$ cat src/rtl/rpc2_ctrl_fifo_rd_pack_if.sv
// Bundles the command, FIFO read and packed-beat stream signals of the read-side drain engine.
// The master modport is the drain engine's view; slave is the surrounding environment.
interface rpc2_ctrl_fifo_rd_pack_if #(
    parameter int IN_WIDTH = 16,
    parameter int LEN_BITS = 8
);
    logic                  cmd_valid;
    logic                  cmd_ready;
    logic [LEN_BITS-1:0]   cmd_len;
    logic                  fifo_rd_en;
    logic [IN_WIDTH-1:0]   fifo_rd_data;
    logic                  fifo_empty;
    logic                  m_valid;
    logic                  m_ready;
    logic [2*IN_WIDTH-1:0] m_data;
    logic                  m_last;
    logic                  busy;

    modport master (
        input  cmd_valid, cmd_len, fifo_rd_data, fifo_empty, m_ready,
        output cmd_ready, fifo_rd_en, m_valid, m_data, m_last, busy
    );

    modport slave (
        output cmd_valid, cmd_len, fifo_rd_data, fifo_empty, m_ready,
        input  cmd_ready, fifo_rd_en, m_valid, m_data, m_last, busy
    );
endinterface

$ cat src/rtl/rpc2_ctrl_fifo_rd_pack.sv
// Drains the 16-bit controller FIFO, packs word pairs into 32-bit beats and frames each
// burst with a last flag; a 4-entry queue plus one in-flight credit absorbs read latency.
module rpc2_ctrl_fifo_rd_pack #(
    parameter int IN_WIDTH = 16,
    parameter int LEN_BITS = 8
) (
    input  logic clk,
    input  logic rst_n,
    rpc2_ctrl_fifo_rd_pack_if.master bus
);
    typedef enum logic [0:0] {
        IDLE = 1'b0,
        RUN  = 1'b1
    } state_t;

    localparam logic [LEN_BITS:0]   BEAT_ONE = {{LEN_BITS{1'b0}}, 1'b1};
    localparam logic [LEN_BITS+1:0] WORD_ONE = {{(LEN_BITS+1){1'b0}}, 1'b1};

    state_t              state_r;
    logic [LEN_BITS:0]   beats_total_r;
    logic [LEN_BITS:0]   beat_cnt_r;
    logic [LEN_BITS+1:0] words_to_req_r;
    logic [IN_WIDTH-1:0] queue_r [4];
    logic [1:0]          head_r;
    logic [1:0]          tail_r;
    logic [2:0]          occ_r;
    logic                inflight_r;

    logic                rd_en_s;
    logic                m_valid_s;
    logic                m_last_s;
    logic                accept_s;
    logic [2:0]          credit_s;
    logic [2:0]          occ_next_s;
    logic [LEN_BITS:0]   cmd_beats_s;
    logic [LEN_BITS:0]   last_idx_s;

    // Pop issue, beat presentation and queue occupancy bookkeeping for this cycle.
    always_comb begin
        credit_s    = occ_r + {2'b00, inflight_r};
        cmd_beats_s = {1'b0, bus.cmd_len} + BEAT_ONE;
        last_idx_s  = beats_total_r - BEAT_ONE;
        // The in-flight word already owns a queue slot, so the credit limit prevents overflow.
        if ((state_r == RUN) && !bus.fifo_empty && (words_to_req_r != '0) && (credit_s < 3'd4)) begin
            rd_en_s = 1'b1;
        end else begin
            rd_en_s = 1'b0;
        end
        m_valid_s = (state_r == RUN) && (occ_r >= 3'd2);
        m_last_s  = m_valid_s && (beat_cnt_r == last_idx_s);
        accept_s  = m_valid_s && bus.m_ready;
        if (accept_s) begin
            occ_next_s = occ_r + {2'b00, inflight_r} - 3'd2;
        end else begin
            occ_next_s = occ_r + {2'b00, inflight_r};
        end
    end

    // Stream outputs come only from state and queue registers, never from m_ready.
    assign bus.cmd_ready  = (state_r == IDLE);
    assign bus.busy       = (state_r == RUN);
    assign bus.fifo_rd_en = rd_en_s;
    assign bus.m_valid    = m_valid_s;
    assign bus.m_last     = m_last_s;
    assign bus.m_data     = {queue_r[head_r + 2'd1], queue_r[head_r]};

    // Burst FSM together with the queue, pointers and request/beat counters.
    always_ff @(posedge clk or negedge rst_n) begin
        if (!rst_n) begin
            state_r        <= IDLE;
            beats_total_r  <= '0;
            beat_cnt_r     <= '0;
            words_to_req_r <= '0;
            head_r         <= 2'd0;
            tail_r         <= 2'd0;
            occ_r          <= 3'd0;
            inflight_r     <= 1'b0;
            for (int i = 0; i < 4; i++) begin
                queue_r[i] <= '0;
            end
        end else begin
            inflight_r <= rd_en_s;
            occ_r      <= occ_next_s;
            if (inflight_r) begin
                queue_r[tail_r] <= bus.fifo_rd_data;
                tail_r          <= tail_r + 2'd1;
            end
            if (accept_s) begin
                head_r     <= head_r + 2'd2;
                beat_cnt_r <= beat_cnt_r + BEAT_ONE;
            end
            if (rd_en_s) begin
                words_to_req_r <= words_to_req_r - WORD_ONE;
            end
            case (state_r)
                IDLE: begin
                    if (bus.cmd_valid) begin
                        state_r        <= RUN;
                        beats_total_r  <= cmd_beats_s;
                        words_to_req_r <= {cmd_beats_s, 1'b0};
                        beat_cnt_r     <= '0;
                    end else begin
                        state_r <= IDLE;
                    end
                end
                RUN: begin
                    if (accept_s && m_last_s) begin
                        state_r <= IDLE;
                    end else begin
                        state_r <= RUN;
                    end
                end
                default: begin
                    state_r <= IDLE;
                end
            endcase
        end
    end
endmodule

$ cat src/flat_wrapper.sv
// flat-port wrapper written by rule: the top's interface ports become plain ports
module rpc2_ctrl_fifo_rd_pack_flat 
#(
    parameter int IN_WIDTH = 16,
    parameter int LEN_BITS = 8
)
  (clk, rst_n, bus_cmd_valid, bus_cmd_len, bus_fifo_rd_data, bus_fifo_empty, bus_m_ready, bus_cmd_ready, bus_fifo_rd_en, bus_m_valid, bus_m_data, bus_m_last, bus_busy);
  rpc2_ctrl_fifo_rd_pack_if #(.IN_WIDTH(IN_WIDTH), .LEN_BITS(LEN_BITS)) bus_i ();
  input  logic clk;
  input  logic rst_n;
  input wire logic [$bits(bus_i.cmd_valid)-1:0] bus_cmd_valid;
  input wire logic [$bits(bus_i.cmd_len)-1:0] bus_cmd_len;
  input wire logic [$bits(bus_i.fifo_rd_data)-1:0] bus_fifo_rd_data;
  input wire logic [$bits(bus_i.fifo_empty)-1:0] bus_fifo_empty;
  input wire logic [$bits(bus_i.m_ready)-1:0] bus_m_ready;
  output wire logic [$bits(bus_i.cmd_ready)-1:0] bus_cmd_ready;
  output wire logic [$bits(bus_i.fifo_rd_en)-1:0] bus_fifo_rd_en;
  output wire logic [$bits(bus_i.m_valid)-1:0] bus_m_valid;
  output wire logic [$bits(bus_i.m_data)-1:0] bus_m_data;
  output wire logic [$bits(bus_i.m_last)-1:0] bus_m_last;
  output wire logic [$bits(bus_i.busy)-1:0] bus_busy;
  assign bus_i.cmd_valid = bus_cmd_valid;
  assign bus_i.cmd_len = bus_cmd_len;
  assign bus_i.fifo_rd_data = bus_fifo_rd_data;
  assign bus_i.fifo_empty = bus_fifo_empty;
  assign bus_i.m_ready = bus_m_ready;
  assign bus_cmd_ready = bus_i.cmd_ready;
  assign bus_fifo_rd_en = bus_i.fifo_rd_en;
  assign bus_m_valid = bus_i.m_valid;
  assign bus_m_data = bus_i.m_data;
  assign bus_m_last = bus_i.m_last;
  assign bus_busy = bus_i.busy;
  rpc2_ctrl_fifo_rd_pack #(.IN_WIDTH(IN_WIDTH), .LEN_BITS(LEN_BITS)) u_core (.clk(clk), .rst_n(rst_n), .bus(bus_i));
endmodule
$ cat config.mk
export PLATFORM = ihp-sg13g2
export DESIGN_NAME = rpc2_ctrl_fifo_rd_pack_flat
export DESIGN_NICKNAME = d
export VERILOG_FILES = /design/src/rtl/rpc2_ctrl_fifo_rd_pack_if.sv /design/src/rtl/rpc2_ctrl_fifo_rd_pack.sv /design/src/flat_wrapper.sv
export SDC_FILE = /design/constraint.sdc
export NUM_CORES = 1
export LEC_CHECK = 0
export BUFFER_PORTS_ARGS = -buffer_cell sg13g2_buf_2
export CAP_MARGIN = 20
export CORE_UTILIZATION = 40
export DETAILED_ROUTE_END_ITERATION = 8
export GPL_TIMING_DRIVEN = 0
export PLACE_DENSITY = 0.63
export SYNTH_ARGS = -nofsm -noshare
export SYNTH_HDL_FRONTEND = slang
export SYNTH_SLANG_ARGS = --single-unit
$ cat constraint.sdc
create_clock -name clk -period 1.5 [get_ports clk]
set_clock_uncertainty 0.15 [all_clocks]
set_input_delay 0 -clock clk [delete_from_list [all_inputs] [get_ports clk]]
set_output_delay 0 -clock clk [all_outputs]
set_load 0.05 [all_outputs]
==> metrics list, run 1 <==
- Source of the critical timing path: u_core.beats_total_r[0]$_DFFE_PN0P_
- Synth Net Count: 429
- Switching part of the total: 28.4%
* Netlist cell types: 30
- The initial utilization of the core area, before any placement, comes to 41.1%.
- Clock tree from TritonCTS: built
- Remaining antenna violation count after routing: 0
- Cell area after synthesis: 8660 µm²
* Avg Synthesized Cell Area: 21.7 µm²
- Wire length reported by the detailed router: 15800 µm
- Clock tree synthesis found a total of 100 sinks.
* Required time at the worst-slack endpoint: 1350 ps
- Chip Height: 182 µm
* YS warnings: 1
* Dpl hpwl: 11500 µm
* Pre-antenna DRT Iters: 4
* Endpoint type of the worst setup path: primary output
- Worst setup SP type: flip-flop
- Measured against its own limit, the worst slew margin works out to 88.7%.
* Power density normalized to cell area: 1100 nW/µm²
- The total overflow left after global routing is 0.
* Initial antenna violation count: 0
* Transition time at the pin with the least slew margin: 283 ps
- The final max-slew violation count was 0.
- After clock tree synthesis, the clock-pin slew on the worst setup and hold paths is 30 ps.
* Termination of the worst setup path: bus_m_last
- Pins over their fanout limit: 1
- Nets: 574
* Port bufs: 65
- The number of failing hold endpoints at the final stage was 0.
- In this run, the combinational gates consume 32.7% of the power.
- Number of antenna repair diodes: 0
- The library cell used most frequently in the layout, excluding fill and tap cells, is sg13g2_mux2_1.
- Maximum number of pins on one net before global-route repair: 17
- Fill cells: 1132
- Unrepaired setup endpoints after global routing: yes
- Crit Path Category: flip-flop to primary output
* Design Area, Final: 10900 µm²
- Setup violations remaining at the end of the flow were counted as 1.
- Arrival time at the worst endpoint: 1380 ps
- Of all nets on the critical path, the largest fanout is 6.
- Cell internal power was estimated by the tool at 8.57 mW.
* Max Clk Rate: 653 MHz
- Number of global-route vias before repair: 3761
- Of the synthesized area, sequential elements account for 56.5%.
- Worst slack, placed: -19.3 ps
* Clock group share of total power: 20.3%
- The tool flagged a number of max-cap violations equal to 0.
- The worst register-to-register path has a setup slack of 120 ps.
- Synthesis-to-layout area growth: 25.7%
- Register area: 4910 µm²
* Final routed wire length divided by cell count: 28.4 µm
- Setup total negative slack: -30.9 ps
- Number of cell rows: 38
- The final reports fail on max-fanout violations, negative setup slack.
- The endpoint identified for the worst register-to-register timing path is u_core.words_to_req_r[8]$_DFF_PN0_.
* 1st-iter DRT viols: 143
- The analysis attributes to net switching a power of 3.39 mW.
* Die ar.: 33200 µm²
* Status: complete, but fails checks
* Wire length of the first global-routing pass: 25200 µm
- The number of placed instances, taps included, is 492.
- Of the cells placed in the final design, the portion with a size suffix greater than 1 is 19.8%.
- From left edge to right edge, the die measures 182 µm.
- Summing all multi-input logic gate instances after layout gives 3520 µm².
- Clock latency on the worst-skew pair, taken at its later pin, is 290 ps.
- VDD IR max: 8.18 mV
* Vias per Instance: 6.11
- Detailed routing inserted a total of 3390 vias.
- Reg2Reg Launch Point: u_core.inflight_r$_DFF_PN0_
- Dividing the final minimum period by the clock period gives 102%.
* # IOs: 66
- For this run, design rule violations remaining after detail routing come to 0.
* Minimum clock period: 1530 ps
- Tapcell count: 0
- The clock passes through at most 2 buffers.
- Summed over all cells, the static leakage comes to 726 nW.
- Area after detailed placement: 9450 µm²
- At the end of routability-driven placement, the weighted congestion stood at 0.505.
- Hold/Removal Path Class: input pin to asynchronous set/reset pin
- The number of clock buffers added by TritonCTS is 17.
- Most used cells in the layout excluding fill and tap cells: sg13g2_mux2_1 (99), sg13g2_dfrbpq_1 (96), sg13g2_buf_2 (73)
- In this run, flip-flops and latches consume 46.9% of the power.
* Core area: 21100 µm²
* Overall track demand over capacity in global routing: 6.58%
* Cell chosen for the clock root: sg13g2_buf_8
* Number of cells traversed by the worst register-to-register path: 7
* Minimum setup slack in the final design: -30.9 ps
- Cell count after synthesis: 400
- Filler-free cell count of the finished design: 555
- Synth Register Bits: 100
- Htree depth: 4
==> power groups by stage <==
| stage | sequential (mW) | clock [mW] | combinational (mW) |
|---|---|---|---|
| finish | 5.62 | 2.43 | 3.92 |
| global route | 5.72 | 2.57 | 4.19 |
| CTS | 5.60 | 2.47 | 3.97 |
| detailed placement | 5.63 | 0 | 3.86 |
| global placement | 5.60 | 0 | 3.79 |
| floorplan | 5.50 | 0 | 2.95 |
==> worst min path at each step <==
| stage | endpoint | slack [ps] |
|---|---|---|
| global placement | u_core.queue_r[54]$_DFFE_PN0P_ | 70 |
| finish | u_core.queue_r[12]$_DFFE_PN0P_ | 60 |
| detailed placement | u_core.bus.busy$_DFF_PN0_ | 70 |
| floorplan | u_core.beat_cnt_r[0]$_DFF_PN0_ | -50 |
| CTS | u_core.queue_r[43]$_DFFE_PN0P_ | 80 |
| global route | u_core.queue_r[43]$_DFFE_PN0P_ | 100 |
==> timing repair <==
| item | CTS | global route |
|---|---|---|
| hold buffers | 31 | 0 |
| pin swaps | 4 | 4 |
| setup buffers | 3 | 4 |
| setup endpoints to repair | 37 | 52 |
| endpoints found under the hold margin | 97 | 0 |
| gates resized for setup | 13 | 12 |
==> stage by stage <==
stage                     utilization (%)  hold WS [ps]  total power, mW
after floorplan                         -         -53.0             8.45
after global placement               43.9          65.9             9.39
after detailed placement             44.8          68.9             9.50
after CTS                            51.5          77.8             12.0
after global routing                 51.6          99.6             12.5
final                                51.6          62.5             12.0
==> registers in the layout (all words and copies together) (netlist names) <==
name	cells
u_core.beat_cnt_r	9
u_core.beats_total_r	9
u_core.bus.busy	1
u_core.head_r	1
u_core.inflight_r	1
u_core.occ_r	3
u_core.queue_r	64
u_core.tail_r	2
u_core.words_to_req_r	10
==> critical path: stages (launching register included) <==
cell             delay (ps)
sg13g2_dfrbpq_2         200
sg13g2_or4_1            280
sg13g2_o21ai_1          120
sg13g2_nand4_1          130
sg13g2_a21oi_2          110
sg13g2_and3_1           150
sg13g2_buf_8            100
==> area by class of cell <==
type,instances,share of cell area (%)
Timing Repair Buffer,130,12.7
Sequential cell,100,45.1
Clock inverter,12,0.600
Buffer,17,1.53
Multi-Input combinational cell,261,32.3
Inverter,18,0.900
Clock buffer,17,6.88
==> cell usage after synthesis <==
cell type / number / area, µm²
sg13g2_nand3b_1: 3 / 38.1
sg13g2_nor3_2: 1 / 16.3
sg13g2_nor2_2: 2 / 21.8
sg13g2_inv_1: 18 / 98.0
sg13g2_a22oi_1: 2 / 21.7
sg13g2_buf_2: 4 / 36.3
sg13g2_xor2_1: 15 / 218
sg13g2_a21oi_2: 1 / 14.5
sg13g2_buf_16: 1 / 45.4
sg13g2_and3_1: 3 / 38.1
sg13g2_or4_1: 1 / 14.5
sg13g2_nor2b_1: 2 / 18.1
sg13g2_and2_1: 2 / 18.1
sg13g2_nor3_1: 6 / 54.4
sg13g2_nand3_1: 9 / 81.6
sg13g2_nand2_1: 15 / 109
sg13g2_nand2b_1: 7 / 63.5
sg13g2_buf_1: 16 / 116
sg13g2_mux2_1: 99 / 1800
sg13g2_nor4_1: 5 / 54.4
sg13g2_nand2_2: 1 / 10.9
sg13g2_or2_1: 5 / 45.4
sg13g2_a21oi_1: 23 / 209
sg13g2_nor2_1: 17 / 123
sg13g2_dfrbpq_1: 100 / 4900
sg13g2_xnor2_1: 16 / 232
sg13g2_and4_1: 1 / 14.5
sg13g2_nand4_1: 10 / 109
sg13g2_or3_1: 3 / 38.1
sg13g2_o21ai_1: 12 / 109
==> metal layers <==
metal | vias to the layer above | routed length, µm | GRT usage (%)
Metal5 | - | 0 | 0
Metal4 | 0 | 181 | 0
Metal3 | 39 | 7210 | 10.8
Metal2 | 1576 | 8390 | 16.1
Metal1 | 1775 | - | -
==> cell families after synthesis <==
family / count (synthesis) / share of synthesized area [%]
compound gates: 38 / 4.08
xor+xnor: 31 / 5.19
buf+inv: 39 / 3.41
flops: 100 / 56.5
mux: 99 / 20.7
simple gates: 93 / 10.0
No activity file was read; power rests on OpenSTA's default activity.
==> run 2, diff against run 1 <==
==> constraint.sdc (replaced) <==
create_clock -name clk -period 1.8 [get_ports clk]
set_clock_uncertainty 0.15 [all_clocks]
set_input_delay 0 -clock clk [delete_from_list [all_inputs] [get_ports clk]]
set_output_delay 0 -clock clk [all_outputs]
set_load 0.05 [all_outputs]
==> run 2 against run 1 <==
The run ends with max-fanout violations unresolved. Worst setup slack improved by 160 ps. Sequential share of layout area rose by 0.27 points. Register-to-register slack barely moved. Critical path type is now flip-flop to flip-flop. Largest power group unchanged.
==> metrics list, run 2 (synthesized netlist as in run 1, its figures left out) <==
- Wire length reported by the detailed router: 15600 µm (-1.3%)
- The data required time of the worst path is 1840 ps (+490 ps).
- The source-to-sink clock delay at the later pin of the worst-skew pair is 300 ps (about the same).
- Tapcell count: 0 (unchanged)
- Synthesis-to-layout area growth: 24.8%
- The max-slew headroom at the worst pin is 83.8% (-4.9 points).
- In the layout the commonest cells are sg13g2_dfrbpq_1 (100), sg13g2_mux2_1 (99), sg13g2_buf_2 (68).
- The worst setup path is captured at a flip-flop.
- Remaining antenna violation count after routing: 0 (unchanged)
* Chip Height: 182 µm (unchanged)
- Clock transition at the registers of the reported paths: 30 ps (about the same)
- The via count of the first global-routing pass is 3748 (-0.35%).
- The all-layer global routing usage was 6.46% (-0.12 points).
* Htree depth: 4 (unchanged)
- Ranked by flip-flop count, first place goes to u_core.queue_r.
- Initial antenna violation count: 0 (unchanged)
- The wire length of the first global-routing pass came to 24900 µm (-0.89%).
- Vias per Instance: 6.16 (+0.84%)
- The number of failing hold endpoints at the final stage is 0 (unchanged).
* Core area: 21100 µm² (unchanged)
- The total number of placement rows came to 38 (unchanged).
- The worst setup path is launched from a flip-flop.
- The tree is rooted in a sg13g2_buf_8.
* Nets: 572 (-0.35%)
* 1st-iter DRT viols: 144 (+0.70%)
* Number of flip-flops in the largest register: 64 (unchanged)
- Setup Viol. Count Final: 0 (-1)
* VDD IR max: 13.7 mV (+67%)
- Dpl hpwl: 11600 µm (+0.90%)
- The run finished, with violations left.
- Port bufs: 65 (unchanged)
* # IOs: 66 (unchanged)
- The final max-slew violation count was 0 (unchanged).
* Max cap viols: 0 (unchanged)
* Overflow left after global routing: 0 (unchanged)
- The area of the die is 33200 µm² (unchanged).
- The starting density of the core is 41.1% (unchanged).
- Pins over their fanout limit: 1 (unchanged)
- Arrival time at the worst endpoint: 1700 ps (+320 ps)
* Period utilization: 92.6%
- The min-delay analysis places its worst path in the category input pin to asynchronous set/reset pin.
* Unrepaired setup endpoints after global routing: no
- The number of diodes came to 0 (unchanged).
- Transition time at the pin with the least slew margin: 406 ps (+122 ps)
- The total power per unit cell area came to 919 nW/µm² (-16%).
* Clock tree from TritonCTS: built
- Placer's final routability congestion estimate: 0.507 (+0.54%)
* Vias after detailed routing: 3406 (+0.47%)
* Setup total negative slack: 0 ps (+30.9 ps)
* Post-layout util: 51.2% (-0.38 points)
- Leakage power: 731 nW (+0.75%)
- Sink Count: 100 (unchanged)
- After layout, the minimum clock period comes to 1670 ps.
* Post-CTS Setup Bufs: 0 (-3)
- Pre-antenna DRT Iters: 4 (unchanged)
- Final routed wire length divided by cell count: 28.2 µm (-0.92%)
- Max Clk Rate: 600 MHz
* Area after detailed placement: 9460 µm² (about the same)
- The share of post-route cells with drive strength above 1 was 17.0% (-2.8 points).
- The final instance area was 10800 µm² (-0.73%).
- In the final layout, the registers with the most flip-flops are u_core.queue_r: 64 flops, u_core.words_to_req_r: 10 flops.
- The count of unresolved DRC violations after routing was 0 (unchanged).
* Number of buffers added by the clock tree synthesis step: 17 (unchanged)
- Leaving out fill and tap cells, the most frequent cell in the layout is sg13g2_dfrbpq_1.
* Maximum fanout encountered on the critical timing path: 6 (unchanged)
* Maximum number of pins on one net before global-route repair: 17 (unchanged)
- The overall die width is 182 µm (unchanged).
* Longest Clk Path Bufs: 2 (unchanged)
* Crit Path Category: flip-flop to flip-flop
- The checks that failed: max-fanout violations.
-- run 2: cell count changes in the layout (fill, tap and decap cells not counted), moves of 2 or more --
cell / delta
sg13g2_dfrbpq_1: +4
sg13g2_buf_2: -5
sg13g2_buf_1: +4
sg13g2_dfrbpq_2: -4
sg13g2_nor4_1: +2
sg13g2_dlygate4sd3_1: +2
sg13g2_nor4_2: -2
-- run 2: what timing repair did --
item	CTS	global route
gates resized for setup	0	3
setup endpoints to repair	0	1
hold buffers	32	0
hold endpoints to repair	95	0
-- run 2: layout make-up --
class | count | area [µm²]
clock buffers | 17 | 749
repair buffers | 125 | 1320
clock inverters | 12 | 65.3
fillers | 1122 | 10300
plain buffers | 20 | 191
multi-input cells | 261 | 3490
flip-flops and latches | 100 | 4900
inverters | 18 | 98.0
-- run 2: where the power goes --
part / switching [mW] / internal [mW]
Combinational: 1.78 / 1.47
Sequential: 0.369 / 4.30
Clock: 0.669 / 1.35
Total: 2.82 / 7.11
-- run 2: final timing paths --
path | start | to | slack (ps) | depth (start not counted)
setup / recovery | u_core.beats_total_r[1]$_DFFE_PN0P_ | u_core.bus.busy$_DFF_PN0_ | 130 | 7
hold / removal | rst_n | u_core.queue_r[12]$_DFFE_PN0P_ | 40 | 3
setup reg to reg | u_core.beats_total_r[1]$_DFFE_PN0P_ | u_core.bus.busy$_DFF_PN0_ | 130 | 7
hold reg to reg | u_core.occ_r[0]$_DFF_PN0_ | u_core.occ_r[0]$_DFF_PN0_ | 130 | 1
max in group asynchronous | rst_n | u_core.queue_r[17]$_DFFE_PN0P_ | 720 | 6
min in group clk | bus_fifo_rd_data[11] | u_core.queue_r[59]$_DFFE_PN0P_ | 130 | 3
-- run 2: worst max-delay path: stages (launching register included) --
cell	delay [ps]
sg13g2_dfrbpq_1	170
sg13g2_buf_2	100
sg13g2_or4_1	290
sg13g2_xnor2_1	120
sg13g2_nor3_1	120
sg13g2_and3_1	150
sg13g2_a22oi_1	50
sg13g2_dlygate4sd3_1	390
-- run 2: metrics by stage --
step                total power [mW]  setup WS [ps]  hold slack, ps  std cells
finish                          9.93            133            36.3        553
global route                    10.4           26.3            54.4        553
CTS                             10.0           73.6            72.0        554
detailed placement              7.92            256            67.1        493
global placement                7.82            162            67.3        465
floorplan                       7.04            124           -53.0        400
-- run 2: layer usage --
layer   track usage, %  vias to the layer above  wire [µm]
Metal5               0                        -          2
Metal3            10.8                       41       7170
Metal2            15.6                     1592       8230
Metal1               -                     1771          -
Metal4               0                        2        171
==> run 3, diff against run 2 <==
--- a/config.mk
+++ b/config.mk
@@ -7,10 +7,12 @@
 export LEC_CHECK = 0
 export BUFFER_PORTS_ARGS = -buffer_cell sg13g2_buf_2
 export CAP_MARGIN = 20
-export CORE_UTILIZATION = 40
+export CELL_PAD_IN_SITES_DETAIL_PLACEMENT = 0
+export CELL_PAD_IN_SITES_GLOBAL_PLACEMENT = 1
+export CORE_UTILIZATION = 41
 export DETAILED_ROUTE_END_ITERATION = 8
 export GPL_TIMING_DRIVEN = 0
-export PLACE_DENSITY = 0.63
+export PLACE_DENSITY = 0.74
 export SYNTH_ARGS = -nofsm -noshare
 export SYNTH_HDL_FRONTEND = slang
 export SYNTH_SLANG_ARGS = --single-unit
==> run 3 against run 2 <==
Die area decreased by 2.0%. The flow still finishes with violations (max-fanout violations). Critical endpoint is now u_core.words_to_req_r[1]$_DFF_PN0_. Register-to-register slack got worse by 20 ps. Routed wire length decreased by 0.38%. Critical path type unchanged. Worst setup slack lost 24 ps.
==> metrics list, run 3 (synthesized netlist as in run 1, its figures left out) <==
* Largest registers in the final layout: u_core.queue_r: 64 flops, u_core.words_to_req_r: 10 flops
- The final cycle utilization of the critical path was 94.0% (+1.3 points).
* Nets: 574 (+0.35%)
* Maximum number of pins on one net before global-route repair: 17 (unchanged)
* Starting utilization of the core area: 41.6% (+0.54 points)
- The worst setup path is launched from a flip-flop.
* Die span in x: 180 µm (-0.99%)
- Wire length reported by the detailed router: 15500 µm (-0.38%)
- Sink Count: 100 (unchanged)
- Smallest hold slack: 132 ps (+95.5 ps)
* Power density normalized to cell area: 919 nW/µm² (about the same)
- Cells after DPL: 491 (-0.41%)
- STA classifies the critical path endpoint as a flip-flop.
- Switching Power: 2.81 mW (-0.13%)
- The source-to-sink clock delay at the later pin of the worst-skew pair is 290 ps (about the same).
- Port bufs: 65 (unchanged)
- Most common cell after layout, fill and taps aside: sg13g2_dfrbpq_1
- The share of post-route cells with drive strength above 1 came to 16.6% (-0.42 points).
- The minimum period implied by the final worst setup slack is 1690 ps (+24.3 ps).
- Leakage power: 714 nW (-2.4%)
- Setup Viol. Count Final: 0 (unchanged)
* Clock transition at the registers of the reported paths: 30 ps (about the same)
- For this design, the slowest cell found on the critical path is sg13g2_dlygate4sd3_1.
* Remaining antenna violation count after routing: 0 (unchanged)
- The length of routed wiring on Metal2 came to 8030 µm (-2.5%).
- Pre-antenna DRT Iters: 4 (unchanged)
- Core area: 20800 µm² (-1.3%)
* Slew Limit Headroom: 84.4% (+0.56 points)
- The final routed wire length divided by cell count came to 28.0 µm (-0.74%).
- Synthesis-to-layout area growth: 24.9%
- Number of cell rows: 38 (unchanged)
- VDD IR max: 10.1 mV (-26%)
* Metal3 wire length: 7220 µm (+0.66%)
* Max cap viols: 0 (unchanged)
* Number of antenna repair diodes: 0 (unchanged)
* Total buffers and inverters traversed by the critical path: 1 (-1)
* Arrival time at the worst endpoint: 1710 ps (about the same)
- The total half-perimeter wirelength after legalization and detailed placement came to 11300 µm (-2.9%).
- The checks that failed: max-fanout violations.
- The post-route non-filler standard cell count came to 555 (+0.36%).
- The switching part of the total power came to 28.3% (-0.083 points).
- Setup total negative slack: 0 ps (unchanged)
* Longest Clk Path Bufs: 2 (unchanged)
- Traced cell by cell, the critical path runs through nor4_1 > nand3_1 > nand4_1 > nor2b_1 > o21ai_1 > dlygate4sd3_1.
- Setup repair after global routing left no endpoint under its margin.
- Number of flip-flops in the largest register: 64 (unchanged)
* Number of remaining DRC errors: 0 (unchanged)
- The via count of the first global-routing pass is 3790 (+1.1%).
- Clock group share of total power: 20.4% (about the same)
- Transition time at the pin with the least slew margin: 392 ps (-14.0 ps)
* Sequential fraction of design power: 46.9% (about the same)
- Wire length on Metal4: 272 µm (+59%)
* Placer's final routability congestion estimate: 0.522 (+2.8%)
- The delay of the slowest cell on the worst path was 380 ps (about the same).
- The initial antenna violation count came to 0 (unchanged).
- Number of buffers added by the clock tree synthesis step: 17 (unchanged)
- Status: complete, but fails checks
* Tapcell count: 0 (unchanged)
- The iteration-0 DRC count of the detailed router was 159 (+10%).
- The data required time of the worst path was 1820 ps (-20 ps).
- The proportion of power drawn by combinational gates is 32.7% (about the same).
- The number of failing hold endpoints at the final stage came to 0 (unchanged).
* Vias per Instance: 6.07 (-1.5%)
- u_core.queue_r holds more flip-flops than any other register.
- Pins over their fanout limit: 1 (unchanged)
* Overall track demand over capacity in global routing: 6.59% (+0.12 points)
* Cell chosen for the clock root: sg13g2_buf_8
* Maximum fanout encountered on the critical timing path: 4 (-2)
- The area of the die is 32500 µm² (-2.0%).
* Most used cells in the layout excluding fill and tap cells: sg13g2_dfrbpq_1 (100), sg13g2_mux2_1 (99), sg13g2_buf_2 (68)
- The internal power came to 7.13 mW (+0.28%).
- The tightest min-delay check is of the flip-flop to flip-flop type.
- The chip height is 180 µm (-0.99%).
* Overflow left after global routing: 0 (unchanged)
* Max Clk Rate: 591 MHz (-1.4%)
- Wire length of the first global-routing pass: 24900 µm (about the same)
- The number of vias in the routed layout was 3368 (-1.1%).
* Final slew viol count: 0 (unchanged)
* Clock tree from TritonCTS: built
- Htree depth: 4 (unchanged)
- Total Power: 9.95 mW (+0.17%)
* Kind of cell adding the most delay to the critical path: simple AND/OR/NAND/NOR gates
- The number of top-level pins was 66 (unchanged).
- Crit Path Category: flip-flop to flip-flop
run 3: cell types whose count changed in the layout (fill, tap and decap cells not counted), sizes merged:
cell,change
dlygate4sd3,+2
run 3: timing repair:
| action | CTS | global route |
|---|---|---|
| endpoints found under the setup margin | 0 | 2 |
| hold buffers | 34 | 0 |
| setup buffers | 0 | 1 |
| resized for setup | 0 | 1 |
| endpoints found under the hold margin | 99 | 0 |
run 3: per-layer routing:
layer	part of all wire, %	global-route usage (%)	vias up
Metal4	1.8	0.302	0
Metal5	0	0	-
Metal1	-	-	1777
Metal3	47	10.7	41
Metal2	52	15.9	1550
run 3: area by class of cell:
| class | instances | area, µm² |
|---|---|---|
| Clock inverter | 12 | 65.3 |
| Timing Repair Buffer | 126 | 1350 |
| Inverter | 18 | 98.0 |
| Multi-Input combinational cell | 261 | 3470 |
| Sequential cell | 100 | 4900 |
| Buffer | 21 | 198 |
| Fill cell | 1093 | 10000 |
| Clock buffer | 17 | 749 |
run 3: through the flow:
stage	utilization [%]	setup slack [ps]	area (µm²)
6_report	52.0	109	10800
5_1_grt	52.0	4.59	10800
4_1_cts	51.9	41.2	10800
3_5_place_dp	45.3	295	9440
3_3_place_gp	44.4	170	9250
2_1_floorplan	-	124	8660
run 3: path summary, 6_finish.rpt:
kind	slack (ps)	start	cells past startpoint	to
worst max-delay path	110	u_core.words_to_req_r[4]$_DFF_PN0_	6	u_core.words_to_req_r[1]$_DFF_PN0_
worst min-delay path	130	u_core.occ_r[0]$_DFF_PN0_	1	u_core.occ_r[0]$_DFF_PN0_
worst max register to register	110	u_core.words_to_req_r[4]$_DFF_PN0_	6	u_core.words_to_req_r[1]$_DFF_PN0_
worst min register to register	130	u_core.occ_r[0]$_DFF_PN0_	1	u_core.occ_r[0]$_DFF_PN0_
max in group asynchronous	630	rst_n	5	u_core.queue_r[39]$_DFFE_PN0P_
min in group asynchronous	330	rst_n	3	u_core.words_to_req_r[0]$_DFF_PN0_
run 3: power groups by stage:
stage               Combinational [mW]  Sequential (mW)  Clock [mW]
floorplan                         2.45             4.58           0
global route                      3.48             4.75        2.14
detailed placement                3.19             4.70           0
finish                            3.25             4.67        2.03
global placement                  3.15             4.66           0
CTS                               3.28             4.68        2.06
